### config.mk
export PLATFORM = asap7
export DESIGN_NAME = key_press_ctrl_flat
export DESIGN_NICKNAME = d
export VERILOG_FILES = /design/src/rtl/key_pkg.sv /design/src/rtl/key_press_ctrl_if.sv /design/src/rtl/key_press_ctrl_sync_2ff.sv /design/src/rtl/key_press_ctrl.sv /design/src/flat_wrapper.sv
export SDC_FILE = /design/constraint.sdc
export NUM_CORES = 1
export LEC_CHECK = 0
export BUFFER_PORTS_ARGS = -buffer_cell BUFx2_ASAP7_75t_R
export CORE_UTILIZATION = 30
export CORNER = BC
export CTS_CLUSTER_SIZE = 8
export DETAILED_ROUTE_END_ITERATION = 8
export HOLD_SLACK_MARGIN = 3.0
export PLACE_DENSITY = 0.45
export RECOVER_POWER = 25
export SYNTH_ARGS = -nofsm -noshare
export SYNTH_HDL_FRONTEND = slang
export SYNTH_SLANG_ARGS = --single-unit
### constraint.sdc
# times in ps, capacitances in fF
create_clock -name CLK -period 450 [get_ports CLK]
set_clock_uncertainty 20 [all_clocks]
set_input_delay 45 -clock CLK [delete_from_list [all_inputs] [get_ports CLK]]
set_output_delay 45 -clock CLK [all_outputs]
set_load 5 [all_outputs]
### src/rtl/key_pkg.sv
// Shared constants and state encoding for the key press classifier.
// Latency: n/a (package only).
// Backpressure: n/a (package only).
package key_pkg;

    // Counter widths: debounce window and hold/repeat timers
    localparam int DEB_W = 20;
    localparam int CNT_W = 26;

    // Default terminal counts for a 50 MHz clock
    localparam logic [DEB_W-1:0] T_DEB_DEF  = 20'd499_999;     // 10 ms
    localparam logic [CNT_W-1:0] T_LONG_DEF = 26'd49_999_999;  // 1 s
    localparam logic [CNT_W-1:0] T_REP_DEF  = 26'd9_999_999;   // 200 ms

    typedef enum logic [1:0] {
        IDLE     = 2'd0,
        DEB_DOWN = 2'd1,
        HELD     = 2'd2,
        DEB_UP   = 2'd3
    } key_state_e;

endpackage

### src/rtl/key_press_ctrl_if.sv
// Bundle of edge-detector inputs, raw key level and classified event outputs.
// Latency: n/a (wiring only).
// Backpressure: none; all signals are single-cycle pulses or levels.
interface key_press_ctrl_if;

    logic H2L_Sig;     // falling-edge pulse from the edge detector
    logic L2H_Sig;     // rising-edge pulse from the edge detector
    logic Pin_In;      // raw, asynchronous key level (pressed = 0)
    logic Short_Sig;   // short press confirmed
    logic Long_Sig;    // hold reached the long threshold
    logic Repeat_Sig;  // auto-repeat tick after a long press
    logic Busy;        // classifier is not idle

    // master drives the key side and consumes events
    modport master (
        output H2L_Sig, L2H_Sig, Pin_In,
        input  Short_Sig, Long_Sig, Repeat_Sig, Busy
    );

    // slave is the classifier itself
    modport slave (
        input  H2L_Sig, L2H_Sig, Pin_In,
        output Short_Sig, Long_Sig, Repeat_Sig, Busy
    );

endinterface

### src/rtl/key_press_ctrl_sync_2ff.sv
// Two-flop synchroniser for one asynchronous bit, reset value selectable.
// Latency: 2 cycles from d_i to q_o.
// Backpressure: none.
module sync_2ff #(
    parameter logic RST_VAL = 1'b1
) (
    input  logic clk_i,
    input  logic rst_i,
    input  logic d_i,
    output logic q_o
);

    logic meta_q;
    logic sync_q;

    // Shift the asynchronous input through two flops
    always_ff @(posedge clk_i or posedge rst_i) begin
        if (rst_i) begin
            meta_q <= RST_VAL;
            sync_q <= RST_VAL;
        end else begin
            meta_q <= d_i;
            sync_q <= meta_q;
        end
    end

    assign q_o = sync_q;

endmodule

### src/rtl/key_press_ctrl.sv
// Key press classifier: debounces press/release, emits short/long/repeat pulses.
// Latency: events registered one cycle after the deciding counter compare.
// Backpressure: none; outputs are fire-and-forget one-cycle pulses.
module key_press_ctrl
    import key_pkg::*;
#(
    parameter logic [DEB_W-1:0] T_DEB  = T_DEB_DEF,
    parameter logic [CNT_W-1:0] T_LONG = T_LONG_DEF,
    parameter logic [CNT_W-1:0] T_REP  = T_REP_DEF
) (
    input  logic             CLK,
    input  logic             RST,
    key_press_ctrl_if.slave  kif
);

    key_state_e        state_q, state_d;
    logic [DEB_W-1:0]  deb_cnt_q, deb_cnt_d;
    logic [CNT_W-1:0]  hold_cnt_q, hold_cnt_d;
    logic [CNT_W-1:0]  rep_cnt_q, rep_cnt_d;
    logic              long_flag_q, long_flag_d;
    logic              short_q, short_d;
    logic              long_q, long_d;
    logic              rep_q, rep_d;
    logic              busy_q, busy_d;

    logic              pin_s;
    logic              deb_done;
    logic              release_ok;
    logic              timing_on;

    // Key idles high, so the synchroniser resets to "released"
    sync_2ff #(.RST_VAL(1'b1)) u_pin_sync (
        .clk_i (CLK),
        .rst_i (RST),
        .d_i   (kif.Pin_In),
        .q_o   (pin_s)
    );

    assign deb_done   = (deb_cnt_q == T_DEB);
    // A confirmed release outranks a long threshold landing on the same cycle
    assign release_ok = (state_q == DEB_UP) && deb_done && pin_s;
    // Hold and repeat timers keep running through release debounce
    assign timing_on  = (state_q == HELD) || (state_q == DEB_UP);

    // Next-state, counter and event logic
    always_comb begin
        state_d     = state_q;
        deb_cnt_d   = deb_cnt_q;
        hold_cnt_d  = hold_cnt_q;
        rep_cnt_d   = rep_cnt_q;
        long_flag_d = long_flag_q;
        short_d     = 1'b0;
        long_d      = 1'b0;
        rep_d       = 1'b0;

        if (timing_on) begin
            if (hold_cnt_q < T_LONG) begin
                hold_cnt_d = hold_cnt_q + CNT_W'(1);
            end
            if ((hold_cnt_q == T_LONG) && !long_flag_q && !release_ok) begin
                long_d      = 1'b1;
                long_flag_d = 1'b1;
                rep_cnt_d   = '0;
            end else if (long_flag_q) begin
                if (rep_cnt_q == T_REP) begin
                    rep_d     = 1'b1;
                    rep_cnt_d = '0;
                end else begin
                    rep_cnt_d = rep_cnt_q + CNT_W'(1);
                end
            end
        end

        case (state_q)
            IDLE: begin
                if (kif.H2L_Sig) begin
                    state_d   = DEB_DOWN;
                    deb_cnt_d = '0;
                end
            end
            DEB_DOWN: begin
                deb_cnt_d = deb_cnt_q + DEB_W'(1);
                if (deb_done) begin
                    deb_cnt_d = '0;
                    if (!pin_s) begin
                        state_d     = HELD;
                        hold_cnt_d  = '0;
                        rep_cnt_d   = '0;
                        long_flag_d = 1'b0;
                    end else begin
                        // level bounced back: a glitch, drop it silently
                        state_d = IDLE;
                    end
                end
            end
            HELD: begin
                if (kif.L2H_Sig) begin
                    state_d   = DEB_UP;
                    deb_cnt_d = '0;
                end
            end
            DEB_UP: begin
                deb_cnt_d = deb_cnt_q + DEB_W'(1);
                if (deb_done) begin
                    deb_cnt_d = '0;
                    if (pin_s) begin
                        short_d     = !long_flag_q;
                        long_flag_d = 1'b0;
                        state_d     = IDLE;
                    end else begin
                        // release bounce: resume the hold without restarting timers
                        state_d = HELD;
                    end
                end
            end
            default: state_d = IDLE;
        endcase

        busy_d = (state_d != IDLE);
    end

    // State, counters and registered event outputs
    always_ff @(posedge CLK or posedge RST) begin
        if (RST) begin
            state_q     <= IDLE;
            deb_cnt_q   <= '0;
            hold_cnt_q  <= '0;
            rep_cnt_q   <= '0;
            long_flag_q <= 1'b0;
            short_q     <= 1'b0;
            long_q      <= 1'b0;
            rep_q       <= 1'b0;
            busy_q      <= 1'b0;
        end else begin
            state_q     <= state_d;
            deb_cnt_q   <= deb_cnt_d;
            hold_cnt_q  <= hold_cnt_d;
            rep_cnt_q   <= rep_cnt_d;
            long_flag_q <= long_flag_d;
            short_q     <= short_d;
            long_q      <= long_d;
            rep_q       <= rep_d;
            busy_q      <= busy_d;
        end
    end

    assign kif.Short_Sig  = short_q;
    assign kif.Long_Sig   = long_q;
    assign kif.Repeat_Sig = rep_q;
    assign kif.Busy       = busy_q;

endmodule

### src/flat_wrapper.sv
// flat-port wrapper written by rule: the top's interface ports become plain ports
module key_press_ctrl_flat import key_pkg::*;
#(
    parameter logic [DEB_W-1:0] T_DEB  = T_DEB_DEF,
    parameter logic [CNT_W-1:0] T_LONG = T_LONG_DEF,
    parameter logic [CNT_W-1:0] T_REP  = T_REP_DEF
)
  (CLK, RST, kif_H2L_Sig, kif_L2H_Sig, kif_Pin_In, kif_Short_Sig, kif_Long_Sig, kif_Repeat_Sig, kif_Busy);
  key_press_ctrl_if kif_i ();
  input  logic CLK;
  input  logic RST;
  input wire logic [$bits(kif_i.H2L_Sig)-1:0] kif_H2L_Sig;
  input wire logic [$bits(kif_i.L2H_Sig)-1:0] kif_L2H_Sig;
  input wire logic [$bits(kif_i.Pin_In)-1:0] kif_Pin_In;
  output wire logic [$bits(kif_i.Short_Sig)-1:0] kif_Short_Sig;
  output wire logic [$bits(kif_i.Long_Sig)-1:0] kif_Long_Sig;
  output wire logic [$bits(kif_i.Repeat_Sig)-1:0] kif_Repeat_Sig;
  output wire logic [$bits(kif_i.Busy)-1:0] kif_Busy;
  assign kif_i.H2L_Sig = kif_H2L_Sig;
  assign kif_i.L2H_Sig = kif_L2H_Sig;
  assign kif_i.Pin_In = kif_Pin_In;
  assign kif_Short_Sig = kif_i.Short_Sig;
  assign kif_Long_Sig = kif_i.Long_Sig;
  assign kif_Repeat_Sig = kif_i.Repeat_Sig;
  assign kif_Busy = kif_i.Busy;
  key_press_ctrl #(.T_DEB(T_DEB), .T_LONG(T_LONG), .T_REP(T_REP)) u_core (.CLK(CLK), .RST(RST), .kif(kif_i));
endmodule
### asap7_excerpts/config.mk
# From asap7/config.mk (excerpt)
# The design's config.mk overrides what is set with ?=.
export DONT_USE_CELLS          = *x1p*_ASAP7* *xp*_ASAP7*
export DONT_USE_CELLS          += SDF* ICG*
export IO_PLACER_H             ?= M4
export IO_PLACER_V             ?= M5
export PLACE_DENSITY ?= 0.60
export MIN_ROUTING_LAYER       ?= M2
export MIN_CLK_ROUTING_LAYER   ?= M4
export MAX_ROUTING_LAYER       ?= M7
### asap7_excerpts/tech.lef
# From asap7/lef/asap7_tech_1x_201209.lef (excerpt)
LAYER M2
  TYPE ROUTING ;
  DIRECTION HORIZONTAL ;
  WIDTH 0.018 ;
  PITCH 0.045 0.036 ;
END M2
LAYER M3
  TYPE ROUTING ;
  DIRECTION VERTICAL ;
  PITCH 0.036 ;
  WIDTH 0.018 ;
END M3
LAYER M4
  TYPE ROUTING ;
  DIRECTION HORIZONTAL ;
  PITCH 0.048 ;
  WIDTH 0.024 ;
END M4
LAYER M5
  TYPE ROUTING ;
  DIRECTION VERTICAL ;
  PITCH 0.048 ;
  WIDTH 0.024 ;
END M5
LAYER M6
  TYPE ROUTING ;
  DIRECTION HORIZONTAL ;
  PITCH 0.064 ;
  WIDTH 0.032 ;
END M6
LAYER M7
  TYPE ROUTING ;
  DIRECTION VERTICAL ;
  PITCH 0.064 ;
  WIDTH 0.032 ;
  TYPE ROUTING ;
  DIRECTION VERTICAL ;
END M7
# From asap7/lef/asap7sc7p5t_28_R_1x_220121a.lef (excerpt)
SITE asap7sc7p5t
  CLASS CORE ;
  SIZE 0.054 BY 0.270 ;
END asap7sc7p5t
### asap7_excerpts/setRC.tcl
# From asap7/setRC.tcl (excerpt)
# Resistance in kohm and capacitance in fF, per um of wire. Final timing uses extracted values instead.
set_layer_rc -layer M2 -resistance 4.62311E-02 -capacitance 1.84542E-01
set_layer_rc -layer M3 -resistance 3.63251E-02 -capacitance 1.53955E-01
set_layer_rc -layer M4 -resistance 2.03083E-02 -capacitance 1.89434E-01
set_layer_rc -layer M5 -resistance 1.93005E-02 -capacitance 1.71593E-01
set_layer_rc -layer M6 -resistance 1.18619E-02 -capacitance 1.76146E-01
set_layer_rc -layer M7 -resistance 1.25311E-02 -capacitance 1.47030E-01
set_wire_rc -signal -resistance 3.23151E-02 -capacitance 1.73323E-01
set_wire_rc -clock -resistance 5.13971E-02 -capacitance 1.44549E-01
### asap7_excerpts/cells.lib
/* Parts of the Liberty data used for synthesis and timing (excerpt, values as in the source). It
   holds, for a selection of cell families, the type with the most instances after synthesis of the
   first run. It also covers part of the worst setup path after synthesis of the first run. Delay
   tables are given for some arcs of that path, cut to the rows and columns near its slews and
   loads. Units and nominal conditions, the same in each file, are given once. Other cells,
   attributes and tables are omitted. */
/* asap7/lib/NLDM/asap7sc7p5t_INVBUF_RVT_FF_nldm_220122.lib.gz */
library (asap7sc7p5t_INVBUF_RVT_FF_nldm_211120) {
  delay_model : table_lookup;
  capacitive_load_unit (1,ff);
  leakage_power_unit : "1pW";
  time_unit : "1ps";
  voltage_unit : "1V";
  nom_temperature : 0;
  nom_voltage : 0.77;
  operating_conditions (PVT_0P77V_0C) {
    process : 1;
    temperature : 0;
    voltage : 0.77;
  }
  lu_table_template (delay_template_7x7_x1) {
    variable_1 : input_net_transition;
    variable_2 : total_output_net_capacitance;
  }
  cell (BUFx3_ASAP7_75t_R) {
    area : 0.08748;
    pin (Y) {
      direction : output;
      function : "A";
      timing () {
        related_pin : "A";
        timing_sense : positive_unate;
        timing_type : combinational;
        cell_fall (delay_template_7x7_x1) {
          index_1 ("10, 20");
          index_2 ("1.44, 2.88, 5.76");
          values ( \
            "13.7892, 15.4008, 18.1104", \
            "16.8735, 18.4813, 21.196" \
          );
        }
      }
    }
    pin (A) {
      direction : input;
      capacitance : 0.693513;
    }
  }
  cell (INVx1_ASAP7_75t_R) {
    area : 0.04374;
    leakage_power () {
      value : 32.6162;
    }
    pin (Y) {
      direction : output;
      function : "!A";
    }
    pin (A) {
      direction : input;
      capacitance : 0.683716;
    }
  }
}
/* asap7/lib/NLDM/asap7sc7p5t_SIMPLE_RVT_FF_nldm_211120.lib.gz */
library (asap7sc7p5t_SIMPLE_RVT_FF_nldm_250407) {
  lu_table_template (delay_template_7x7) {
    variable_1 : input_net_transition;
    variable_2 : total_output_net_capacitance;
  }
  cell (AND2x2_ASAP7_75t_R) {
    area : 0.08748;
    pin (Y) {
      direction : output;
      function : "(A * B)";
      timing () {
        related_pin : "B";
        timing_sense : positive_unate;
        timing_type : combinational;
        cell_rise (delay_template_7x7) {
          index_1 ("5, 10, 20");
          index_2 ("1.44, 2.88");
          values ( \
            "14.5526, 17.064", \
            "16.0074, 18.5079", \
            "18.674, 21.1732" \
          );
        }
      }
    }
    pin (A) {
      direction : input;
      capacitance : 0.565527;
    }
    pin (B) {
      direction : input;
      capacitance : 0.577011;
    }
  }
  cell (OR3x1_ASAP7_75t_R) {
    area : 0.08748;
    cell_leakage_power : 72.8067;
    leakage_power () {
      value : 72.8067;
    }
    pin (Y) {
      direction : output;
      function : "(A) + (B) + (C)";
    }
    pin (A) {
      direction : input;
      capacitance : 0.653695;
    }
    pin (B) {
      direction : input;
      capacitance : 0.613187;
    }
    pin (C) {
      direction : input;
      capacitance : 0.646268;
    }
  }
  cell (OR4x1_ASAP7_75t_R) {
    area : 0.10206;
    pin (Y) {
      direction : output;
      function : "(A) + (B) + (C) + (D)";
      timing () {
        related_pin : "D";
        timing_sense : positive_unate;
        timing_type : combinational;
        cell_fall (delay_template_7x7) {
          index_1 ("20, 40");
          index_2 ("1.44, 2.88, 5.76");
          values ( \
            "30.6621, 35.3639, 43.2724", \
            "33.0999, 37.8695, 45.8455" \
          );
        }
      }
    }
    pin (A) {
      direction : input;
      capacitance : 0.65693;
    }
    pin (B) {
      direction : input;
      capacitance : 0.613645;
    }
    pin (C) {
      direction : input;
      capacitance : 0.612334;
    }
    pin (D) {
      direction : input;
      capacitance : 0.630443;
    }
  }
  cell (XOR2x2_ASAP7_75t_R) {
    area : 0.16038;
    pin (Y) {
      direction : output;
      function : "(A * !B) + (!A * B)";
      timing () {
        related_pin : "B";
        timing_sense : non_unate;
        timing_type : combinational;
        cell_rise (delay_template_7x7) {
          index_1 ("20, 40");
          index_2 ("1.44, 2.88");
          values ( \
            "28.3523, 30.9757", \
            "32.7811, 35.3928" \
          );
        }
      }
    }
    pin (A) {
      direction : input;
      capacitance : 0.995826;
    }
    pin (B) {
      direction : input;
      capacitance : 1.08174;
    }
  }
}
/* asap7/lib/NLDM/asap7sc7p5t_SEQ_RVT_FF_nldm_220123.lib */
library (asap7sc7p5t_SEQ_RVT_FF_nldm_220123) {
  lu_table_template (delay_template_7x7) {
    variable_1 : input_net_transition;
    variable_2 : total_output_net_capacitance;
  }
  cell (DFFASRHQNx1_ASAP7_75t_R) {
    area : 0.37908;
    leakage_power () {
      value : 190.671;
    }
    pin (QN) {
      direction : output;
      function : "IQN";
      timing () {
        related_pin : "CLK";
        timing_sense : non_unate;
        timing_type : rising_edge;
        cell_fall (delay_template_7x7) {
          index_1 ("5, 10");
          index_2 ("1.44, 2.88, 5.76");
          values ( \
            "40.4407, 46.7566, 56.3899", \
            "41.9779, 48.2945, 57.9249" \
          );
        }
      }
    }
    pin (CLK) {
      direction : input;
      capacitance : 0.503152;
    }
    pin (D) {
      direction : input;
      capacitance : 0.623429;
    }
    pin (RESETN) {
      direction : input;
      capacitance : 0.802909;
    }
    pin (SETN) {
      direction : input;
      capacitance : 1.16446;
    }
    ff (IQN,IQNN) {
      clear : "!SETN";
      clocked_on : "CLK";
      next_state : "!D";
      preset : "!RESETN";
    }
  }
}
After elaboration in Yosys (flattened, before gate mapping)
Cells that the tools add are included.

Word-level logic and storage cells: 71. Flip-flop bits (word level): 81. Input bits: 5. Output and inout bits: 4.

Order comparisons: 1. Reductions and logical operators: 11. Equality and inequality tests: 8. Add/subtract/negate cells: 3. Mux-type cells: 37.

Operators by type and width (count): 26-bit 2-to-1 mux (12); 20-bit 2-to-1 mux (3); 20-bit case mux with 3 select lines (1); 26-bit by 1-bit adder with 26-bit output (second input constant) (2); 26-bit by 24-bit equality test with 1-bit output (second input constant) (1); 26-bit equality test (second input constant) (1); 26-bit less-than comparator (second input constant) (1); 20-bit by 1-bit adder with 20-bit output (second input constant) (1); 20-bit by 19-bit equality test with 1-bit output (second input constant) (1); 1-bit 2-to-1 mux (15); 2-bit 2-to-1 mux (4); 2-bit case mux with 3 select lines (1); 2-bit equality test (second input constant) (2); 1-bit logical AND (4); 2-bit != test (second input constant) (2); 2-bit by 1-bit equality test with 1-bit output (second input constant) (1); 1-bit zero test (2); 2-bit zero test (1); 1-bit case mux with 2 select lines (1); 2-bit AND reduction (1); 2-bit nonzero test (1); 2-bit OR reduction (1); 1-bit logical OR (1).

Longest topological paths before layout
Gate-level depths: netlist of the first run.

Word-level depth: 10. Gate-level depth with buffers: 10. Mapped depth without buffers: 6.

By module
A second synthesis of the first run with hierarchy kept.

Cell total of the unflattened synthesis: 474. Area total of the unflattened synthesis: 69.109 um^2.

By module, submodules not included: key_press_ctrl (area each 68.089 um^2, instances 1, cells an instance 468, sequential area each 29.947 um^2); sync_2ff (area each 1.021 um^2, instances 1, cells an instance 6, sequential area each 0.758 um^2).

Worst setup path after synthesis of the first run
OpenSTA, ideal clock, no wires.

Path kind: flip-flop to flip-flop. From: register u_core.deb_cnt_q[3]. To: register u_core.deb_cnt_q[13]. Setup slack: 161.3 ps. Arrival time: 254.1 ps. Clock period less this slack: 288.7 ps. Data required time: 415.4 ps. Cell stages (with the launch flop): 8. Path buffers: 1. Library setup time: 14.6 ps. Path through: DFFASRHQNx1 OR5x1 BUFx3 OR5x1 OR3x1 OR4x1 XOR2x2 AND2x2.

Word-level cells in the longest chain between the ends: 3. Elaborated cells on any way between the ends: 4. Those cells by class: add/sub (1); eq/ne (1); mux (2).

Ends and longest elaborated chain: from (decl) (line key_press_ctrl.sv:17) `logic [DEB_W-1:0] deb_cnt_q, deb_cnt_d;`; from (signal assigned) (line key_press_ctrl.sv:136) `deb_cnt_q <= deb_cnt_d;`; 20-bit by 1-bit adder with 20-bit output or 20-bit by 19-bit equality test with 1-bit output (tied branches) (line key_press_ctrl.sv:82, key_press_ctrl.sv:103, key_press_ctrl.sv:39); 20-bit 2-to-1 mux (*) (line key_press_ctrl.sv:83, key_press_ctrl.sv:104); 20-bit case mux with 3 select lines (*) (line key_press_ctrl.sv:74) `case (state_q)`.

Mark *: on every way between the ends. The rest lies on a longest branch, timed or not. A chain may end at the register's enable or synchronous reset.

Final worst setup path of the first run
From: register u_core.deb_cnt_q[0]. To: register u_core.rep_cnt_q[21].

Word-level cells in the longest chain between the ends: 10.

Ends and longest elaborated chain: 20-bit by 19-bit equality test with 1-bit output (*) (line key_press_ctrl.sv:39) `assign deb_done = (deb_cnt_q == T_DEB);`; 1-bit logical AND (2 in series) (line key_press_ctrl.sv:41) `assign release_ok = (state_q == DEB_UP) && deb_done && pin_s;`; 1-bit zero test (line key_press_ctrl.sv:60) `if ((hold_cnt_q == T_LONG) && !long_flag_q && !release_ok) begin`; 1-bit logical AND (line key_press_ctrl.sv:60); 26-bit 2-to-1 mux (line key_press_ctrl.sv:60); 26-bit 2-to-1 mux (line key_press_ctrl.sv:56) `if (timing_on) begin`; 26-bit 2-to-1 mux (line key_press_ctrl.sv:85) `if (!pin_s) begin`; 26-bit 2-to-1 mux (line key_press_ctrl.sv:83) `if (deb_done) begin`; 26-bit 2-to-1 mux (*) (line key_press_ctrl.sv:74); named net u_core.rep_cnt_d[21] (line key_press_ctrl.sv:19) `logic [CNT_W-1:0] rep_cnt_q, rep_cnt_d;`; to (signal assigned) (line key_press_ctrl.sv:138) `rep_cnt_q <= rep_cnt_d;`; to (decl) (line key_press_ctrl.sv:19).

The timed path passes the listed nets; every way through them passes the cells marked *.

Use of the excerpt's cells after synthesis of the first run
Instances and area: DFFASRHQNx1 (count 81, total area 30.705 um^2); OR3x1 (count 41, total area 3.587 um^2); INVx1 (count 39, total area 1.706 um^2); OR4x1 (count 23, total area 2.347 um^2); AND2x2 (count 17, total area 1.487 um^2); XOR2x2 (count 8, total area 1.283 um^2); BUFx3 (count 6, total area 0.525 um^2); other types (29) (count 244, total area 25.836 um^2); all cells (count 459, total area 67.476 um^2).

Slew, load and delay along the worst setup path after synthesis of the first run
OpenSTA, ideal clock, no wires.

Path kind: flip-flop to flip-flop. Clock arrival at the launching flip-flop: 0.0 ps.

Arcs: DFFASRHQNx1 (timing arc CLK -> QN, transitions rise -> fall, slew at the input 0.0 ps, fanout 4, load 4.03 fF, cell delay 49.1 ps); OR5x1 (timing arc D -> Y, transitions fall -> fall, slew at the input 32.3 ps, fanout 1, load 0.69 fF, cell delay 35.2 ps); BUFx3 (timing arc A -> Y, transitions fall -> fall, slew at the input 11.5 ps, fanout 7, load 5.01 fF, cell delay 17.9 ps); OR5x1 (timing arc E -> Y, transitions fall -> fall, slew at the input 11.6 ps, fanout 5, load 3.98 fF, cell delay 44.2 ps); OR3x1 (timing arc C -> Y, transitions fall -> fall, slew at the input 28.0 ps, fanout 5, load 3.50 fF, cell delay 31.9 ps); OR4x1 (timing arc D -> Y, transitions fall -> fall, slew at the input 22.2 ps, fanout 3, load 2.79 fF, cell delay 35.3 ps); XOR2x2 (timing arc B -> Y, transitions fall -> rise, slew at the input 20.7 ps, fanout 1, load 0.58 fF, cell delay 26.9 ps); AND2x2 (timing arc B -> Y, transitions rise -> rise, slew at the input 6.7 ps, fanout 1, load 0.62 fF, cell delay 13.6 ps).

Arrival time: 254.1 ps. Data required time: 415.4 ps. Setup slack: 161.3 ps.

==> flow_summary.toml, run 1 <==
[run_status]
outcome = "finished, final reports clean"

[worst_setup_path]
reg2reg_to = "u_core.rep_cnt_q[21]$_DFF_PP0_"
worst_path_most_repeated_cell = "OR5x1"
crit_buf_inv = 0
max_stage_delay_ps = 60
startpoint_type = "flop"
rr_worst_depth = 6
worstPathArrival_ps = 353
crit_type = "reg2reg"
crit_slowest_cell = "DFFASRHQNx1"
rrSetupSlack_ps = 121
r2r_start = "u_core.deb_cnt_q[0]$_DFFE_PP0P_"
cp_cell_sequence = "OR5x1, OR5x1, OR4x2, NOR2x1, NOR2x2, AND3x4"
critical_path.max_fanout = 18
end_kind = "flop"
path_delay_family = "simple AND/OR/NAND/NOR gates"
worstPathRequired_ps = 474

[timing]
slew_viol_final = 0
tightest_slew_ps = 223
finalSetupTns_ps = 0
hold_violations = 0
post-route-period-util_pct = 73.1
max_slew_margin_pct = 30.2
setup_viol = 0
fmax_mhz = 3040
layout_min_cycle_time_ps = 329
holdWs_ps = 5.86
rsz0062_at_grt = "no"

[cells_and_area]
area_growth_pct = 11.3
fillerInstances = 1095
nets = 548
drive_above_1_share_pct = 20.4
diodes = 0

[routing]
wl_um = 1280
dr.pass1.iters = 4
vias = 4534
wl_m3_um = 623
wire_per_inst_um = 1.95
top_layer_used = "M5"
wl_m2_um = 588
antenna_left = 0
drc = 0
wl_m4_um = 47
viasPerCell = 6.89
drt_iter0_markers = 90

[yosys]
syn_area_um2 = 67.5
synth-seq-area-share_pct = 45.5
avgSynthCellArea_um2 = 0.147
yosysWarnings = 1
ys_async_sr_fraction_pct = 100
syn_inst = 459
ys.flop_type = "DFFASRHQNx1"
ys_ff_latch = 81
yosysUniqueCellTypes = 36

[placed_design]
dp.final_hpwl_um = 898
routabilityCongestion = 0.540
io_buffers = 8

[clocking]
cts.sinks = 81
post-cts-setup-buffers = 0
cts_buffers = 9
clock_latency_ps = 49
clockBufferDepth = 2
cts_hold_buf = 4
clk_pin_slew_ps = 19
h-tree-depth = 3
cts_tree = "done"
cts_resized = 0
root_buffer = "BUFx4"

[worst_hold_path]
hp-class = "in2reg"
hold_depth = 4
holdPathEnd = "u_core.deb_cnt_q[3]$_DFFE_PP0P_"
hp-start = "kif_H2L_Sig"

[power_and_ir_drop]
pwr_density_cell_nw_per_um2 = 5810
finalPower_mw = 0.437
ir_drop_mv = 1.58
leakagePower_nw = 34.1

[job]
maxCapViolCount = 0

[floorplan]
start_util_pct = 30.4
fp.coreArea_um2 = 222
die_h_um = 17.0
pin_count = 9
dieArea_um2 = 289
rows = 55
fp.dieW_um = 17.0

[global_routing]
grt_pass1_vias = 4099
overflow = 0
grt_max_degree = 35
grt_pass1_wl_um = 2080
grtUsageTotal_pct = 5.63
## layout by cell type, fill, tap and decap left out, types with 3 or more instances in the layout
cell type,netlist,final
BUFx3,6,3
BUFx2,13,15
AND3x1,29,29
OA21x2,19,19
AO32x1,10,10
BUFx4,0,9
AOI21x1,7,7
XOR2x2,8,8
AND4x1,7,7
OA31x2,4,4
OR3x1,41,41
NAND2x1,20,20
INVx1,39,39
NOR2x1,24,24
AND5x1,4,4
NOR3x1,6,6
OR4x1,23,23
AO21x1,20,20
OR5x1,13,13
XNOR2x2,5,5
TIEHIx1,1,81
OAI22x1,3,3
OAI21x1,20,20
AND2x2,17,17
NAND3x1,3,3
OR2x2,17,17
OA211x2,4,4
DFFASRHQNx1,81,81
## Yosys cell counts (17+ instances only)
library cell / instances / area [µm²]
AND2x2: 17 / 1.49
OR4x1: 23 / 2.35
OAI21x1: 20 / 2.33
AO21x1: 20 / 1.75
NOR2x1: 24 / 2.10
NAND2x1: 20 / 1.75
AND3x1: 29 / 2.54
DFFASRHQNx1: 81 / 30.7
OA21x2: 19 / 1.94
INVx1: 39 / 1.71
OR2x2: 17 / 1.49
OR3x1: 41 / 3.59
## registers in the layout, summed over array words and instances (netlist names)
name and flops:
u_core.kif.Long_Sig 1, u_core.deb_cnt_q 20, u_core.state_q 2, u_core.kif.Busy 1, u_core.hold_cnt_q 26, u_core.long_flag_q 1
u_core.kif.Short_Sig 1, u_core.u_pin_sync.q_o 1, u_core.rep_cnt_q 26, u_core.u_pin_sync.meta_q 1, u_core.kif.Repeat_Sig 1
## worst min-delay path, stage by stage
cell and delay [ps]:
BUFx2 11, OAI21x1 7, NAND2x1 15, OAI22x1 8
## report_power, final
part	internal [mW]	total (mW)	switching, mW
sequential	0.179	0.196	0.0177
clock	0.0876	0.188	0.100
combinational	0.0249	0.0528	0.0279
total	0.291	0.437	0.146
## through the flow
| stage | area (µm²) | worst slack [ps] | util, % | cells |
|---|---|---|---|---|
| after detailed placement | 73.1 | 125 | 32.9 | 638 |
| after global placement | 73.1 | 127 | 32.9 | 638 |
| after global routing | 75.1 | 109 | 33.8 | 658 |
| after CTS | 75.2 | 121 | 33.8 | 658 |
| after floorplan | 71.0 | 161 | - | 539 |
| final | 75.1 | 121 | 33.8 | 658 |
## worst max-delay path by stage
stage	to	slack [ps]	cells past startpoint	start
after global routing	u_core.rep_cnt_q[21]$_DFF_PP0_	109	6	u_core.deb_cnt_q[0]$_DFFE_PP0P_
after detailed placement	u_core.rep_cnt_q[24]$_DFF_PP0_	125	6	u_core.deb_cnt_q[0]$_DFFE_PP0P_
after CTS	u_core.rep_cnt_q[21]$_DFF_PP0_	121	6	u_core.deb_cnt_q[0]$_DFFE_PP0P_
after global placement	u_core.rep_cnt_q[24]$_DFF_PP0_	127	6	u_core.deb_cnt_q[0]$_DFFE_PP0P_
after floorplan	u_core.deb_cnt_q[13]$_DFFE_PP0P_	161	7	u_core.deb_cnt_q[3]$_DFFE_PP0P_
final	u_core.rep_cnt_q[21]$_DFF_PP0_	121	6	u_core.deb_cnt_q[0]$_DFFE_PP0P_
## routing by layer
layer / vias to the layer above / GRT usage [%]
M7: - / 0
M6: 0 / 0
M5: 0 / 1.60
M4: 15 / 1.21
M3: 114 / 10.6
M2: 2680 / 14.3
M1: 1725 / -
## logic make-up (layout without fill, tap and decap cells)
group                     after synthesis  in the layout  share of synthesized area, %
and+or+nand+nor                       210            210                          30.1
AOI/OAI and AO/OA                      91             91                          15.4
DFF                                    81             81                          45.5
buffers and inverters                  62             71                          5.57
xor gates and xnor gates               14             14                          3.35
other                                   1             81                        0.0648
## cell type report
| cell class | count | area (µm²) | share of cell area, % |
|---|---|---|---|
| multi-input cells | 315 | 33.0 | 43.9 |
| inverters | 39 | 1.71 | 2.27 |
| well taps | 110 | 3.21 | 4.27 |
| tie cells | 81 | 3.54 | 4.72 |
| clock buffers | 13 | 1.53 | 2.04 |
| flip-flops and latches | 81 | 30.7 | 40.9 |
| clock inverters | 3 | 0.262 | 0.349 |
| repair buffers | 16 | 1.21 | 1.61 |
No activity file was read; power rests on OpenSTA's default activity.
==> inputs of run 2 (changes only) <==
--- a/config.mk
+++ b/config.mk
@@ -11,7 +11,7 @@
 export CTS_CLUSTER_SIZE = 8
 export DETAILED_ROUTE_END_ITERATION = 8
 export HOLD_SLACK_MARGIN = 3.0
-export PLACE_DENSITY = 0.45
+export PLACE_DENSITY = 0.47
 export RECOVER_POWER = 25
 export SYNTH_ARGS = -nofsm -noshare
 export SYNTH_HDL_FRONTEND = slang
==> constraint.sdc (replaced) <==
# times in ps, capacitances in fF
create_clock -name CLK -period 270 [get_ports CLK]
set_clock_uncertainty 20 [all_clocks]
set_input_delay 27 -clock CLK [delete_from_list [all_inputs] [get_ports CLK]]
set_output_delay 27 -clock CLK [all_outputs]
set_load 5 [all_outputs]
==> flow_summary.toml, run 2 (synthesized netlist as in run 1, its figures left out) <==
[run_status]
outcome = "finished, final reports clean"

[placed_design]
routabilityCongestion = 0.532
placed_cell_area_um2 = 78.8
dp.final_hpwl_um = 1000
io_buffers = 8

[floorplan]
die_h_um = 17.0
start_util_pct = 30.4
pin_count = 9
fp.coreArea_um2 = 222
dieArea_um2 = 289
rows = 55
fp.dieW_um = 17.0

[timing]
setup_viol = 0
post-route-period-util_pct = 98.9
holdWs_ps = 6.57
finalSetupTns_ps = 0
rsz0062_at_grt = "yes"
max_slew_margin_pct = 50.6
tightest_slew_ps = 158
slew_viol_final = 0
fmax_mhz = 3740
hold_violations = 0
layout_min_cycle_time_ps = 267

[power_and_ir_drop]
comb_power_share_pct = 17.2
switching_power_mw = 0.266
ir_drop_mv = 4.29
pwr-share-clk_pct = 40.2
switching_share_pct = 35.9
internal-power_mw = 0.474
power_frac_seq_pct = 42.6
leakagePower_nw = 44.2
pwr_density_cell_nw_per_um2 = 9060

[worst_hold_path]
hp-start = "kif_L2H_Sig"
holdPathEnd = "u_core.deb_cnt_q[1]$_DFFE_PP0P_"
hp-class = "in2reg"
hold_depth = 6

[worst_setup_path]
reg2reg_to = "u_core.rep_cnt_q[1]$_DFF_PP0_"
max_stage_delay_ps = 45
crit_type = "reg2reg"
startpoint_type = "flop"
end_kind = "flop"
crit_slowest_cell = "DFFASRHQNx1"
cp_cell_sequence = "OR5x1, OR5x1, OR4x1, AND3x2, NOR2x2, BUFx6f, AND3x1"
r2r_start = "u_core.deb_cnt_q[4]$_DFFE_PP0P_"
worst_path_most_repeated_cell = "OR5x1"
rr_worst_depth = 7
worstPathRequired_ps = 285
worstPathArrival_ps = 282
rrSetupSlack_ps = 3
critical_path.max_fanout = 12
path_delay_family = "simple AND/OR/NAND/NOR gates"
crit_buf_inv = 1

[routing]
wire_per_inst_um = 1.87
dr.pass1.iters = 4
antenna_left = 0
drt_iter0_markers = 98
drc = 0
vias = 4800
wl_um = 1360
viasPerCell = 6.58

[cells_and_area]
drive_above_1_share_pct = 30.4
design_area_um2 = 81.7
final_cell_mix = "DFFASRHQNx1, TIEHIx1, BUFx3"
nets = 619
area_growth_pct = 21.1
reg_top3 = "u_core.hold_cnt_q (26), u_core.rep_cnt_q (26), u_core.deb_cnt_q (20)"
diodes = 0
fillerInstances = 1096

[job]
maxCapViolCount = 0

[global_routing]
grt_pass1_vias = 4451
grt_pass1_wl_um = 2210
overflow = 0
grtUsageTotal_pct = 5.95
grt_max_degree = 45

[clocking]
cts.sinks = 81
clockBufferDepth = 2
cts_tree = "done"
clock_latency_ps = 50
clk_pin_slew_ps = 20
root_buffer = "BUFx4"
cts_buffers = 9
h-tree-depth = 3
run 2: changes by cell type in the layout (fill, tap and decap cells not counted), moves of 2 or more:
cell / previous run / this run
OR3x2: 1 / 4
INVx5: 1 / 5
BUFx3: 3 / 59
BUFx6f: 0 / 4
BUFx12: 2 / 0
OR3x1: 41 / 38
BUFx2: 15 / 23
run 2: timing repair:
action / 4_1_cts / 5_1_grt
hold buffers: 13 / 0
endpoints found under the hold margin: 27 / 0
pin swaps: 1 / 1
gates resized for setup: 0 / 3
setup endpoints to repair: 1 / 29
setup buffers: 0 / 2
run 2: through the flow:
step	utilization (%)	power, mW	setup WS, ps	std cells
2_1_floorplan	-	0.414	-14.7	539
3_3_place_gp	35.5	0.441	6.78	698
3_5_place_dp	35.5	0.443	4.21	698
4_1_cts	36.7	0.741	1.28	727
5_1_grt	36.8	0.767	-4.64	729
6_report	36.8	0.740	2.98	729
run 2: final cells by class:
class | instances | area [µm²] | share of cell area (%)
multi-input cells | 315 | 33.3 | 40.8
flip-flops and latches | 81 | 30.7 | 37.6
repair buffers | 87 | 7.54 | 9.23
tie cells | 81 | 3.54 | 4.34
well taps | 110 | 3.21 | 3.93
inverters | 39 | 1.71 | 2.09
clock buffers | 10 | 1.09 | 1.34
clock inverters | 6 | 0.598 | 0.732
run 2: tightest hold or removal path: stages:
cell and delay [ps]:
BUFx2 10, OR2x2 13, OAI21x1 5, BUFx2 12
NAND2x1 13, OAI22x1 8
run 2: how the worst max path moves through the flow:
stage	from	end	slack (ps)	depth (start not counted)
3_5_place_dp	u_core.deb_cnt_q[3]$_DFFE_PP0P_	u_core.rep_cnt_q[21]$_DFF_PP0_	4	7
2_1_floorplan	u_core.deb_cnt_q[3]$_DFFE_PP0P_	u_core.rep_cnt_q[21]$_DFF_PP0_	-15	8
4_1_cts	u_core.deb_cnt_q[3]$_DFFE_PP0P_	u_core.rep_cnt_q[21]$_DFF_PP0_	1	7
6_report	u_core.deb_cnt_q[4]$_DFFE_PP0P_	u_core.rep_cnt_q[1]$_DFF_PP0_	3	7
3_3_place_gp	u_core.deb_cnt_q[2]$_DFFE_PP0P_	u_core.rep_cnt_q[21]$_DFF_PP0_	7	7
5_1_grt	u_core.deb_cnt_q[4]$_DFFE_PP0P_	u_core.rep_cnt_q[0]$_DFF_PP0_	-5	7
run 2: power groups by stage:
| stage | sequential (mW) | combinational, mW | clock, mW |
|---|---|---|---|
| after floorplan | 0.332 | 0.0816 | 0 |
| after global routing | 0.317 | 0.134 | 0.316 |
| after global placement | 0.324 | 0.117 | 0 |
| after CTS | 0.315 | 0.123 | 0.303 |
| final | 0.315 | 0.127 | 0.297 |
| after detailed placement | 0.324 | 0.118 | 0 |
run 2: per-layer routing:
metal / GRT usage, % / vias to the layer above / wire (µm)
M1: - / 1866 / -
M2: 14.5 / 2811 / 609
M3: 12.0 / 109 / 688
M4: 1.03 / 14 / 47
M5: 1.52 / 0 / 19
M6: 0 / 0 / 0
M7: 0 / - / 0
